### src/rtl/univ_shift_reg_4b.sv
// ---------------------------------------------------------------------------
// univ_shift_reg_4b
//
// 4-bit universal shift register with single-step and counted-burst operation.
// Operations: shift left, shift right, rotate left, parallel load.
//
// Ports:
//   CLK     in   rising-edge clock
//   RESET   in   asynchronous active-high reset
//   ENB     in   single-step enable (honoured only when idle)
//   MODE    in   00 shl, 01 shr, 10 rotl, 11 load
//   S_IN    in   serial input bit (sampled live, also during a burst)
//   D       in   parallel load data
//   START   in   burst request pulse (sampled only when idle)
//   NSHIFT  in   burst shift count, sampled with START
//   Q       out  register contents
//   S_OUT   out  last bit shifted/rotated out (registered)
//   BUSY    out  high while a burst is running
//   DONE    out  one-cycle pulse after a burst completes
// ---------------------------------------------------------------------------
module univ_shift_reg_4b #(
    parameter int unsigned WIDTH = 4,
    parameter int unsigned CNT_W = 3
) (
    input  logic             CLK,
    input  logic             RESET,
    input  logic             ENB,
    input  logic [1:0]       MODE,
    input  logic             S_IN,
    input  logic [WIDTH-1:0] D,
    input  logic             START,
    input  logic [CNT_W-1:0] NSHIFT,
    output logic [WIDTH-1:0] Q,
    output logic             S_OUT,
    output logic             BUSY,
    output logic             DONE
);

    typedef enum logic [1:0] {
        StIdle,
        StRun,
        StFin
    } state_e;

    localparam logic [1:0] ModeShl  = 2'b00;
    localparam logic [1:0] ModeShr  = 2'b01;
    localparam logic [1:0] ModeRotl = 2'b10;
    localparam logic [1:0] ModeLoad = 2'b11;

    state_e             state_q, state_d;
    logic [CNT_W-1:0]   cnt_q, cnt_d;
    logic [1:0]         mode_q, mode_d;
    logic [WIDTH-1:0]   q_q, q_d;
    logic               s_out_q, s_out_d;

    // One register operation; returns {s_out, q}. An unknown mode holds both.
    function automatic logic [WIDTH:0] step_op(
        input logic [1:0]       m,
        input logic [WIDTH-1:0] cur,
        input logic             sin,
        input logic [WIDTH-1:0] din,
        input logic             sout
    );
        logic [WIDTH:0] res;
        case (m)
            ModeShl:  res = {cur[WIDTH-1], cur[WIDTH-2:0], sin};
            ModeShr:  res = {cur[0], sin, cur[WIDTH-1:1]};
            ModeRotl: res = {cur[WIDTH-1], cur[WIDTH-2:0], cur[WIDTH-1]};
            ModeLoad: res = {sout, din};
            default:  res = {sout, cur};
        endcase
        return res;
    endfunction

    always_comb begin
        state_d = state_q;
        cnt_d   = cnt_q;
        mode_d  = mode_q;
        q_d     = q_q;
        s_out_d = s_out_q;

        unique case (state_q)
            StIdle: begin
                // START wins over ENB, except a load request, which never bursts.
                if (START && (MODE != ModeLoad)) begin
                    if (NSHIFT != '0) begin
                        mode_d  = MODE;
                        cnt_d   = NSHIFT;
                        state_d = StRun;
                    end else begin
                        state_d = StFin;
                    end
                end else if (ENB) begin
                    {s_out_d, q_d} = step_op(MODE, q_q, S_IN, D, s_out_q);
                end
            end
            StRun: begin
                {s_out_d, q_d} = step_op(mode_q, q_q, S_IN, D, s_out_q);
                cnt_d = cnt_q - CNT_W'(1);
                if (cnt_q == CNT_W'(1)) begin
                    state_d = StFin;
                end
            end
            StFin: begin
                state_d = StIdle;
            end
            default: begin
                state_d = StIdle;
            end
        endcase
    end

    always_ff @(posedge CLK or posedge RESET) begin
        if (RESET) begin
            state_q <= StIdle;
            cnt_q   <= '0;
            mode_q  <= ModeShl;
            q_q     <= '0;
            s_out_q <= 1'b0;
        end else begin
            state_q <= state_d;
            cnt_q   <= cnt_d;
            mode_q  <= mode_d;
            q_q     <= q_d;
            s_out_q <= s_out_d;
        end
    end

    // Status decoded from the state register, so reset clears it immediately.
    assign Q     = q_q;
    assign S_OUT = s_out_q;
    assign BUSY  = (state_q == StRun);
    assign DONE  = (state_q == StFin);

endmodule
### config.mk
export PLATFORM = asap7
export DESIGN_NAME = univ_shift_reg_4b
export DESIGN_NICKNAME = d
export VERILOG_FILES = /design/src/rtl/univ_shift_reg_4b.sv
export SDC_FILE = /design/constraint.sdc
export NUM_CORES = 1
export LEC_CHECK = 0
export BUFFER_PORTS_ARGS = -buffer_cell BUFx2_ASAP7_75t_R
export CORE_MARGIN = 1
export CORE_UTILIZATION = 25
export CORNER = TC
export CTS_CLUSTER_DIAMETER = 20
export DETAILED_ROUTE_END_ITERATION = 7
export PLACE_DENSITY = 0.53
export SLEW_MARGIN = 5
export SYNTH_ARGS = -nofsm -noshare
export SYNTH_HDL_FRONTEND = slang
export SYNTH_SLANG_ARGS = --single-unit
### constraint.sdc
# times in ps, capacitances in fF
create_clock -name CLK -period 315 [get_ports CLK]
set_input_delay 31.5 -clock CLK [delete_from_list [all_inputs] [get_ports CLK]]
set_output_delay 31.5 -clock CLK [all_outputs]
set_load 2 [all_outputs]
Word-level counts from Yosys, hierarchy flattened
Index checks and enable logic that the tools add are counted.
{"block": "word_totals", "inputBits": 14, "wordCells": 49, "reg_bits": 12, "out_inout_bits": 7}
{"block": "classes", "n_eq_ne": 17, "mux": 15, "n_reduce_logical": 11, "n_addsub": 1}
{"cell": "5-bit case mux with 4 select lines", "n": 2}
{"cell": "2-bit inequality test (second input constant)", "n": 7}
{"cell": "2-bit == test (second input constant)", "n": 5}
{"cell": "3-bit AND reduction", "n": 3}
{"cell": "4-bit 2-to-1 mux", "n": 2}
{"cell": "4-bit case mux with 2 select lines", "n": 1}
{"cell": "2-bit by 1-bit == test with 1-bit output (second input constant)", "n": 3}
{"cell": "2-bit logical NOT", "n": 3}
{"cell": "2-bit 2-to-1 mux", "n": 3}
{"cell": "3-bit 2-to-1 mux", "n": 2}
{"cell": "3-bit case mux with 2 select lines", "n": 1}
{"cell": "5-bit AND reduction", "n": 1}
{"cell": "2-bit case mux with 2 select lines", "n": 1}
{"cell": "3-bit by 1-bit == test with 1-bit output (second input constant)", "n": 1}
{"cell": "3-bit nonzero test", "n": 1}
{"cell": "3-bit by 1-bit subtractor with 3-bit output (second input constant)", "n": 1}
{"cell": "1-bit 2-to-1 mux", "n": 2}
{"cell": "2-bit by 1-bit inequality test with 1-bit output (second input constant)", "n": 1}
{"cell": "1-bit case mux with 2 select lines", "n": 1}
{"cell": "2-bit AND reduction", "n": 1}
{"cell": "2-bit nonzero test", "n": 1}
{"cell": "1-bit logical AND", "n": 1}

Longest topological paths before layout
Gate-level depths: netlist of the first run.
{"block": "logic_depth", "depth_word": 5, "depth_mapped": 7, "mapped_depth_nobuf": 6}

Least setup slack after synthesis of the first run
OpenSTA, ideal clock, no wires.
{"block": "synth_timing", "path_type": "flip-flop to flip-flop", "from": "register state_q[0]", "to": "register q_q[2], in the netlist Q[2]", "arrival_ps": 210.8, "slack_ps": 85.3, "setup_ps": 18.9, "n_path_buf": 1, "stages_incl_launch_ff": 8, "required_time_ps": 296.1, "synth_period_minus_slack_ps": 229.7, "cell_sequence": "DFFASRHQNx1 > BUFx12f > INVx8 > NAND2x2 > INVx6 > OA21x2 > OAI21x1 > OA33x2"}
{"block": "synth_between", "elab_chain_cells": 3, "elab_cells_between_ends": 7, "cone_classes": "eq/ne: 3; mux: 1; reduce/logical: 3"}
{"element": "start: declaration", "line": "50", "rtl": "state_e state_q, state_d;"}
{"element": "start signal: assignment", "line": "115", "rtl": "state_q <= StIdle;"}
{"element": "start signal: assignment", "line": "121", "rtl": "state_q <= state_d;"}
{"element": "2-bit by 1-bit == test with 1-bit output *"}
{"element": "named net BUSY", "line": "35", "rtl": "output logic BUSY,"}
{"element": "2-bit nonzero test (no line)"}
{"element": "3-bit AND reduction (no line)"}
{"element": "end signal: assignment", "line": "124", "rtl": "q_q <= q_d;"}
{"element": "end: declaration", "line": "53", "rtl": "logic [WIDTH-1:0] q_q, q_d;"}
Mark *: on every way through the listed nets, which the timed path passes. The rest lies on a longest branch.
A chain may end at the register's enable or synchronous reset.

Final worst setup path of the first run
{"block": "layout_timing", "from": "register state_q[0]", "to": "output port BUSY"}
{"block": "layout_between", "elab_chain_cells": 1}
{"element": "2-bit by 1-bit == test with 1-bit output", "line": "132", "rtl": "assign BUSY = (state_q == StRun);"}
{"element": "end: declaration", "line": "35"}
Every way passes these cells.

==> results.sh, run 1 <==
export IMPL_power_leakage_nw=10.05
export IMPL_rows=26
export IMPL_fp_dieH_um=9.159
export IMPL_fin_tns_setup_ps=0
export IMPL_status="complete, no violations"
export IMPL_ios=21
export IMPL_drive_gt1_share_pct=38.17
export IMPL_min_path_type="in2async"
export IMPL_htreeDepth=1
export IMPL_routed_wl_um=282
export IMPL_initial_utilization_pct=25.61
export IMPL_clk_latency_ps=41
export IMPL_synth_avg_cell_area_sq_um=0.1321
export IMPL_routabilityCongestion=0.4988
export IMPL_power_total_mw=0.3572
export IMPL_cts_made_buffers=3
export IMPL_vdd_ir_drop_max_mv=2.765
export IMPL_synth_common_cells="INVx1 (16), DFFASRHQNx1 (12), NAND2x1 (9)"
export IMPL_cts_path_max_buffers=2
export IMPL_async_flop_share_pct=100.0
export IMPL_timing_critical_path_buf_inv=3
export IMPL_cts_tree="built"
export IMPL_grt_max_degree=13
export IMPL_synth_most_common_cell="INVx1"
export IMPL_postRouteAntennaNets=0
export IMPL_track_usage_pct=4.213
export IMPL_critPathArrivalTime_ps=240
export IMPL_overflow=0
export IMPL_critPathKind="reg2out"
export IMPL_hold_buffers=0
export IMPL_yosysTopAreaCell="DFFASRHQNx1"
export IMPL_routedWlPerCell_um=1.541
export IMPL_die_w_um=9.159
export IMPL_grt_pass1_wl_um=449
export IMPL_first_iter_violations=26
export IMPL_critPathLaunch="state_q[0]"
export IMPL_power_density_nw_per_um2=21780
export IMPL_hold_viol=0
export IMPL_r2r_start="state_q[0]"
export IMPL_ys_seq_elements=12
export IMPL_slew_headroom_pct=66.16
export IMPL_max_freq_ghz=3.679
export IMPL_r2r_end="Q[2]"
export IMPL_hpwl_um=229.4
export IMPL_critPathTopFamily="flip-flops"
export IMPL_fin_crit_sh_pct=86.30
export IMPL_cts_setup_buffers=0
export IMPL_final_nets=146
export IMPL_dr_pass1_iters=3
export IMPL_dieArea_sq_um=83.89
export IMPL_yosys_warnings=1
export IMPL_first_global_vias=987
export IMPL_r2r_slack_ps=49
export IMPL_crit_slowest_cell="DFFASRHQNx1"
export IMPL_vias_per_cell=5.590
export IMPL_core_area_sq_um=50.04
export IMPL_seq_area_frac_synth_pct=35.49
export IMPL_cts_sinks=12
export IMPL_synth_top_cells_by_area="DFFASRHQNx1 (35%), NAND2x1 (6.1%), INVx1 (5.5%)"
export IMPL_drc=0
export IMPL_vias=1023
export IMPL_worstMarginPinSlew_ps=108.3
export IMPL_antennaDiodeCount=0
export IMPL_final_core_util_pct=32.78
export IMPL_rsz0062_at_grt="false"
export IMPL_netlist_instances=97
export IMPL_period_needed_ps=271.8
export IMPL_crit_fanout=10
export IMPL_yosysUniqueCellTypes=27
export IMPL_clkTransAtPathRegs_ps=24
export IMPL_crit_required_ps=284
export IMPL_syn_area_sq_um=12.82
export IMPL_drv_cap=0
export IMPL_cts_root_buffer_cell="BUFx2"
export IMPL_critPathCapture="BUSY"
export IMPL_critical_path_max_stage_delay_ps=103
export IMPL_clock_skew_ps=2.231
export IMPL_setup_viol=0
export IMPL_cp_start_kind="register"
export IMPL_ctsResizeCount=0
export IMPL_port_buffer_count=20
export IMPL_reg2regPathDepth=6
export IMPL_cp_depth=4
export IMPL_ys_flop_type="DFFASRHQNx1"
export IMPL_path_cells="INVx8 > NAND2x2 > INVx6 > BUFx2"
export IMPL_yosysTopAreaCellShare_pct=35.49
export IMPL_endpoint_kind="output port"
export IMPL_slew_violations=0
export IMPL_syn_to_final_growth_pct=27.98
[routing by layer]
metal  GRT usage, %  wire length [um]
M2            8.377               110
M3            8.646               140
M4            1.437                19
M5            2.002                12
M6                0                 0
M7                0                 0
[stage by stage]
step	hold WS (ps)	setup WS (ps)	area (sq um)	instances
CTS	10.64	42.86	16.40	183
finish	10.09	43.16	16.40	183
global route	10.19	34.25	16.40	183
detailed placement	60.88	54.52	16.01	179
global placement	59.97	55.57	16.01	179
floorplan	35.10	85.29	13.30	108
[worst min path at each step]
stage	start	endpoint	slack, ps	cells past startpoint
after floorplan	RESET	Q[0]	35	1
after detailed placement	RESET	Q[3]	61	2
after global routing	RESET	Q[3]	10	2
after global placement	RESET	Q[3]	60	2
after CTS	RESET	Q[3]	11	2
final	RESET	Q[3]	10	2
[where the power goes]
group	internal, mW	switching [mW]	leakage (nW)
Clock	0.0203	0.0160	0.443
Sequential	0.0805	0.0348	2.16
Combinational	0.108	0.0975	7.45
[sequential cells by signal, summed over array words and instances (netlist names)]
register,cells
S_OUT,1
Q,4
cnt_q,3
mode_q,2
state_q,2
[worst reg2reg max path, stage by stage (launching register included)]
cell and delay, ps:
DFFASRHQNx1 103, INVx8 17, NAND2x2 33, INVx6 18, OA21x2 36, OAI21x1 15
OA33x2 28
[cell type report]
class	count	area [sq um]
clock buffers	4	0.3937
tie cells	12	0.5249
well taps	52	1.516
inverters	18	0.9623
flip-flops and latches	12	4.549
fillers	256	33.64
multi-input cells	65	6.998
repair buffers	20	1.458
[cell families after synthesis]
group           Yosys count  synth area share [%]
xor+xnor                  2                 2.503
other cells               1                0.3413
buf+inv                  19                 9.556
simple gates             30                 22.30
compound gates           33                 29.81
flops                    12                 35.49
[cell usage in the layout, fill, tap and decap left out]
cell type | synthesis | routed
BUFx2 | 0 | 23
INVx1 | 16 | 16
DFFASRHQNx1 | 12 | 12
TIEHIx1 | 1 | 12
NAND2x1 | 9 | 9
AO21x1 | 6 | 6
OA21x2 | 6 | 6
OAI21x1 | 5 | 5
AND2x2 | 5 | 5
OA211x2 | 5 | 5
OR3x1 | 4 | 4
OR4x1 | 3 | 3
AND3x1 | 3 | 3
NAND2x2 | 2 | 2
AO22x1 | 2 | 2
OAI22x1 | 2 | 2
NOR2x1 | 2 | 2
OA33x2 | 2 | 2
XNOR2x2 | 2 | 2
AO221x1 | 2 | 2
INVx8 | 1 | 1
INVx6 | 1 | 1
OA22x2 | 1 | 1
AOI21x1 | 1 | 1
AO32x1 | 1 | 1
OR2x2 | 1 | 1
NAND3x1 | 1 | 1
BUFx8 | 0 | 1
Note: power is estimated with default switching activity, not from simulation.
==> run 2: changes to the inputs <==
==> constraint.sdc (replaced) <==
# times in ps, capacitances in fF
create_clock -name CLK -period 289 [get_ports CLK]
set_input_delay 28.9 -clock CLK [delete_from_list [all_inputs] [get_ports CLK]]
set_output_delay 28.9 -clock CLK [all_outputs]
set_load 2 [all_outputs]
==> run 2 against run 1 <==
Sequential power is 5% higher. Wire length shrank 3.5%. Clock skew is 0.31 ps higher. Combinational power is 12% higher. First-iteration DRC count shrank 73%. Largest cell class unchanged.
==> results.sh, run 2 (same netlist as run 1, synthesis figures left out) <==
export IMPL_first_iter_violations=7
export IMPL_endpoint_kind="register"
export IMPL_initial_utilization_pct=25.61
export IMPL_ctsResizeCount=0
export IMPL_rsz0062_at_grt="false"
export IMPL_vias_per_cell=5.694
export IMPL_status="complete, no violations"
export IMPL_slew_headroom_pct=65.53
export IMPL_final_nets=147
export IMPL_critPathArrivalTime_ps=275
export IMPL_clkTransAtPathRegs_ps=23
export IMPL_dr_pass1_iters=2
export IMPL_cts_root_buffer_cell="BUFx2"
export IMPL_clock_skew_ps=2.542
export IMPL_max_freq_ghz=4.004
export IMPL_fillers=244
export IMPL_drv_cap=0
export IMPL_cp_start_kind="register"
export IMPL_dieArea_sq_um=83.89
export IMPL_syn_to_final_growth_pct=27.30
export IMPL_drive_gt1_share_pct=38.17
export IMPL_core_area_sq_um=50.04
export IMPL_die_w_um=9.159
export IMPL_antennaDiodeCount=0
export IMPL_overflow=0
export IMPL_internal_power_mw=0.2184
export IMPL_cts_setup_buffers=0
export IMPL_cts_path_max_buffers=2
export IMPL_p_clk_share_pct=7.1
export IMPL_fin_crit_sh_pct=86.42
export IMPL_cts_tree="built"
export IMPL_vdd_ir_drop_max_mv=3.098
export IMPL_first_global_vias=940
export IMPL_ios=21
export IMPL_power_density_nw_per_um2=23250
export IMPL_setup_viol=0
export IMPL_crit_fanout=8
export IMPL_routed_wl_um=272
export IMPL_drc=0
export IMPL_fp_dieH_um=9.159
export IMPL_power_total_mw=0.3794
export IMPL_routedWlPerCell_um=1.486
export IMPL_power_leakage_nw=9.915
export IMPL_grt_max_degree=13
export IMPL_final_cell_mix="BUFx2 (23), INVx1 (16), DFFASRHQNx1 (12), TIEHIx1 (12), NAND2x1 (9)"
export IMPL_comb_power_share_pct=60.9
export IMPL_grt_pass1_wl_um=443
export IMPL_reg2regPathDepth=5
export IMPL_r2r_start="state_q[0]"
export IMPL_worstMarginPinSlew_ps=110.3
export IMPL_postRouteAntennaNets=0
export IMPL_clk_latency_ps=41
export IMPL_cts_sinks=12
export IMPL_fin_tns_setup_ps=0
export IMPL_largest_reg_flops=4
export IMPL_cts_made_buffers=3
export IMPL_hold_buffers=0
export IMPL_slew_violations=0
export IMPL_regArea_sq_um=4.549
export IMPL_rows=26
export IMPL_hpwl_um=223.6
export IMPL_hold_viol=0
export IMPL_seqPwrFrac_pct=32.0
export IMPL_htreeDepth=1
export IMPL_min_path_type="in2async"
export IMPL_vias=1042
export IMPL_period_needed_ps=249.8
export IMPL_track_usage_pct=4.139
export IMPL_port_buffer_count=20
export IMPL_routabilityCongestion=0.4859
export IMPL_final_common_cell="BUFx2"
export IMPL_switchingPower_mw=0.1610
export IMPL_r2r_slack_ps=39
export IMPL_swShare_pct=42.43
export IMPL_r2r_end="Q[1]"
export IMPL_multi_input_area_sq_um=6.998
export IMPL_crit_required_ps=314
export IMPL_critPathKind="reg2reg"
[run 2: area by class of cell]
cell class	count	area share, %
tie	12	3.217
clock buffer	3	1.340
sequential	12	27.88
multi-input combinational	65	42.90
timing repair buffer	21	9.473
tap	52	9.294
inverter	18	5.898
[run 2: layer usage]
| layer | vias up | global-route usage (%) | wire length (um) |
|---|---|---|---|
| M3 | 63 | 8.241 | 132 |
| M2 | 566 | 8.391 | 103 |
| M6 | 0 | 0 | 0 |
| M5 | 0 | 1.952 | 14 |
| M7 | - | 0 | 0 |
| M1 | 396 | - | - |
| M4 | 17 | 1.580 | 21 |
[run 2: through the flow]
stage | utilization, % | cell area, sq um | std cells | setup slack [ps] | hold slack, ps
after floorplan | - | 13.30 | 108 | 59.29 | 32.50
after global placement | 32.17 | 16.10 | 180 | 44.32 | 57.49
after detailed placement | 32.17 | 16.10 | 180 | 43.72 | 59.23
after CTS | 32.60 | 16.32 | 183 | 39.15 | 10.92
after global routing | 32.60 | 16.32 | 183 | 31.11 | 9.982
final | 32.60 | 16.32 | 183 | 39.23 | 8.889
[run 2: worst max-delay path: stages, from the launching register on]
cell	delay [ps]
DFFASRHQNx1	85
BUFx3	37
OR4x1	39
OA21x2	28
OAI21x1	16
OA33x2	28
[run 2: worst max-delay path by stage]
stage | startpoint | end
6_report | state_q[0] | Q[1]
5_1_grt | state_q[1] | BUSY
4_1_cts | state_q[0] | Q[2]
3_5_place_dp | state_q[0] | Q[2]
3_3_place_gp | state_q[0] | Q[2]
2_1_floorplan | state_q[0] | Q[2]
[run 2: power by group through the flow]
stage	Clock (mW)	Sequential, mW	Combinational, mW
after floorplan	0	0.116	0.205
after global placement	0	0.123	0.232
after detailed placement	0	0.123	0.232
after CTS	0.0277	0.122	0.232
after global routing	0.0294	0.124	0.242
final	0.0271	0.121	0.231
==> run 3: changes to the inputs <==
--- a/config.mk
+++ b/config.mk
@@ -5,6 +5,7 @@
 export SDC_FILE = /design/constraint.sdc
 export NUM_CORES = 1
 export LEC_CHECK = 0
+export ABC_AREA = 1
 export BUFFER_PORTS_ARGS = -buffer_cell BUFx2_ASAP7_75t_R
 export CORE_MARGIN = 1
 export CORE_UTILIZATION = 25
==> run 3 against run 2 <==
Register-to-register slack lost 19 ps. First-iteration DRC count shrank 100%. Worst setup slack lost 19 ps. Cell count grew 26%. Count of clock-buffer cells in the layout grew 1. Worst hold slack lost 1.2 ps. Utilization shrank 1.0 points. Design area grew 23%. Largest power group unchanged. Wire length grew 25%. Sequential share of layout area shrank 5.2 points.
==> results.sh, run 3 <==
export IMPL_slew_headroom_pct=64.15
export IMPL_drive_gt1_share_pct=25.00
export IMPL_synth_top_cells_by_area="DFFASRHQNx1 (27%), AOI21x1 (15%), NAND2x1 (12%)"
export IMPL_synthSimpleGateAreaFrac_pct=30.30
export IMPL_hold_buffers=0
export IMPL_ios=21
export IMPL_grt_max_degree=13
export IMPL_fp_dieH_um=10.16
export IMPL_ctsResizeCount=0
export IMPL_dpl_instance_area_sq_um=19.65
export IMPL_yosys_warnings=1
export IMPL_hold_viol=0
export IMPL_synth_comb_area_leader="simple AND/OR/NAND/NOR gates"
export IMPL_crit_required_ps=314
export IMPL_cp_common_cell="NAND2x1"
export IMPL_syn_area_sq_um=16.65
export IMPL_vias=1262
export IMPL_routed_wl_um=339
export IMPL_design_area_sq_um=20.05
export IMPL_clock_skew_ps=3.405
export IMPL_power_total_mw=0.4565
export IMPL_critPathArrivalTime_ps=294
export IMPL_cts_path_max_buffers=2
export IMPL_internal_power_mw=0.2169
export IMPL_min_path_type="in2async"
export IMPL_cts_setup_buffers=0
export IMPL_comb_power_share_pct=63.7
export IMPL_final_core_util_pct=31.61
export IMPL_drc=0
export IMPL_status="complete, no violations"
export IMPL_critical_path_max_stage_delay_ps=97
export IMPL_first_global_vias=1126
export IMPL_ys_flop_type="DFFASRHQNx1"
export IMPL_synthAdderAreaFrac_pct=0
export IMPL_fillers=345
export IMPL_pre_cts_ws_ps=20.92
export IMPL_fin_tns_setup_ps=0
export IMPL_track_usage_pct=4.284
export IMPL_synth_common_cells="NAND2x1 (22), NOR2x1 (22), AOI21x1 (21)"
export IMPL_routedWlPerCell_um=1.474
export IMPL_async_flop_share_pct=100.0
export IMPL_final_cells=230
export IMPL_yosysTopAreaCellShare_pct=27.32
export IMPL_antennaDiodeCount=0
export IMPL_worstMarginPinSlew_ps=114.7
export IMPL_dieArea_sq_um=103.2
export IMPL_dr_pass1_iters=1
export IMPL_power_leakage_nw=12.06
export IMPL_cts_sinks=12
export IMPL_initial_utilization_pct=26.25
export IMPL_dp_cells=226
export IMPL_p_clk_share_pct=8.9
export IMPL_die_w_um=10.16
export IMPL_final_common_cell="BUFx2"
export IMPL_syn_to_final_growth_pct=20.41
export IMPL_cts_tree="built"
export IMPL_final_cell_mix="BUFx2 (23), NOR2x1 (22), NAND2x1 (22)"
export IMPL_setup_viol=0
export IMPL_synth_xor_area_share_pct=1.926
export IMPL_path_cells="INVx5 > NOR2x2 > NAND2x1 > NAND2x1 > INVx1 > NAND2x1 > OAI21x1"
export IMPL_timing_critical_path_buf_inv=2
export IMPL_slew_violations=0
export IMPL_power_density_nw_per_um2=22770
export IMPL_netlist_instances=141
export IMPL_critPathTopFamily="simple AND/OR/NAND/NOR gates"
export IMPL_htreeDepth=1
export IMPL_yosysTopAreaCell="DFFASRHQNx1"
export IMPL_seq_area_frac_synth_pct=27.32
export IMPL_crit_fanout=11
export IMPL_hpwl_um=275.2
export IMPL_endpoint_kind="register"
export IMPL_core_area_sq_um=63.42
export IMPL_postRouteAntennaNets=0
export IMPL_vias_per_cell=5.487
export IMPL_rows=29
export IMPL_rsz0062_at_grt="false"
export IMPL_yosysUniqueCellTypes=23
export IMPL_grt_pass1_wl_um=535
export IMPL_ys_seq_elements=12
export IMPL_period_needed_ps=269.0
export IMPL_critPathKind="reg2reg"
export IMPL_clkTransAtPathRegs_ps=27
export IMPL_final_nets=187
export IMPL_crit_slowest_cell="DFFASRHQNx1"
export IMPL_swShare_pct=52.48
export IMPL_clk_latency_ps=43
export IMPL_max_freq_ghz=3.718
export IMPL_vdd_ir_drop_max_mv=2.773
export IMPL_synth_compound_area_share_pct=28.72
export IMPL_largest_reg_flops=4
export IMPL_hold_slack_ps=7.732
export IMPL_drv_cap=0
export IMPL_seqPwrFrac_pct=27.4
export IMPL_synth_avg_cell_area_sq_um=0.1181
export IMPL_first_iter_violations=0
export IMPL_port_buffer_count=20
export IMPL_fin_ws_ps=20.02
export IMPL_cp_start_kind="register"
export IMPL_overflow=0
export IMPL_routabilityCongestion=0.5407
export IMPL_cts_made_buffers=3
export IMPL_cts_root_buffer_cell="BUFx2"
export IMPL_fin_crit_sh_pct=93.07
export IMPL_switchingPower_mw=0.2396
[run 3: cell types whose count changed after synthesis, sizes merged, moves of 4 or more]
cell / previous run / this run
NOR2: 2 / 23
AOI21: 1 / 21
NAND2: 11 / 25
OAI21: 5 / 16
INV: 18 / 25
OA211: 5 / 0
OA21: 6 / 2
[run 3: worst paths after layout]
kind | slack [ps] | depth (start not counted) | endpoint | start
hold / removal | 8 | 2 | cnt_q[2] | RESET
min in group CLK | 8 | 3 | Q[3] | D[3]
setup reg to reg | 20 | 7 | S_OUT | state_q[1]
hold reg to reg | 65 | 3 | S_OUT | S_OUT
max in group asynchronous | 256 | 2 | Q[3] | RESET
setup / recovery | 20 | 7 | S_OUT | state_q[1]
[run 3: cell families (layout without fill, tap and decap cells)]
kind of cell	count (synthesis)	count (layout)
flip-flops	12	12
AO/OA/AOI/OAI	42	42
other	1	12
buffers and inverters	29	49
XOR/XNOR	2	2
AND/OR/NAND/NOR	55	55
[run 3: area by class of cell]
type | count | area [sq um] | area share, %
Multi-Input combinational cell | 99 | 10.15 | 50.62
Tap cell | 58 | 1.691 | 8.436
Inverter | 25 | 1.283 | 6.400
Timing Repair Buffer | 20 | 1.458 | 7.273
Clock buffer | 4 | 0.3937 | 1.964
Tie cell | 12 | 0.5249 | 2.618
Sequential cell | 12 | 4.549 | 22.69
[run 3: power by group through the flow]
stage	combinational (mW)	sequential (mW)	clock (mW)
floorplan	0.281	0.113	0
finish	0.291	0.125	0.0406
CTS	0.292	0.126	0.0416
global placement	0.293	0.127	0
global route	0.307	0.128	0.0430
detailed placement	0.292	0.127	0
[run 3: per-layer routing]
layer  GRT usage (%)  routed length [um]  share of wire (%)  up-vias
M3             7.988                 158                 47       51
M2             9.524                 142                 42      707
M1                 -                   -                  -      486
M7                 0                   0                  0        -
M4             1.168                  17                5.0       18
M5             2.351                  20                5.9        0
M6                 0                   0                  0        0
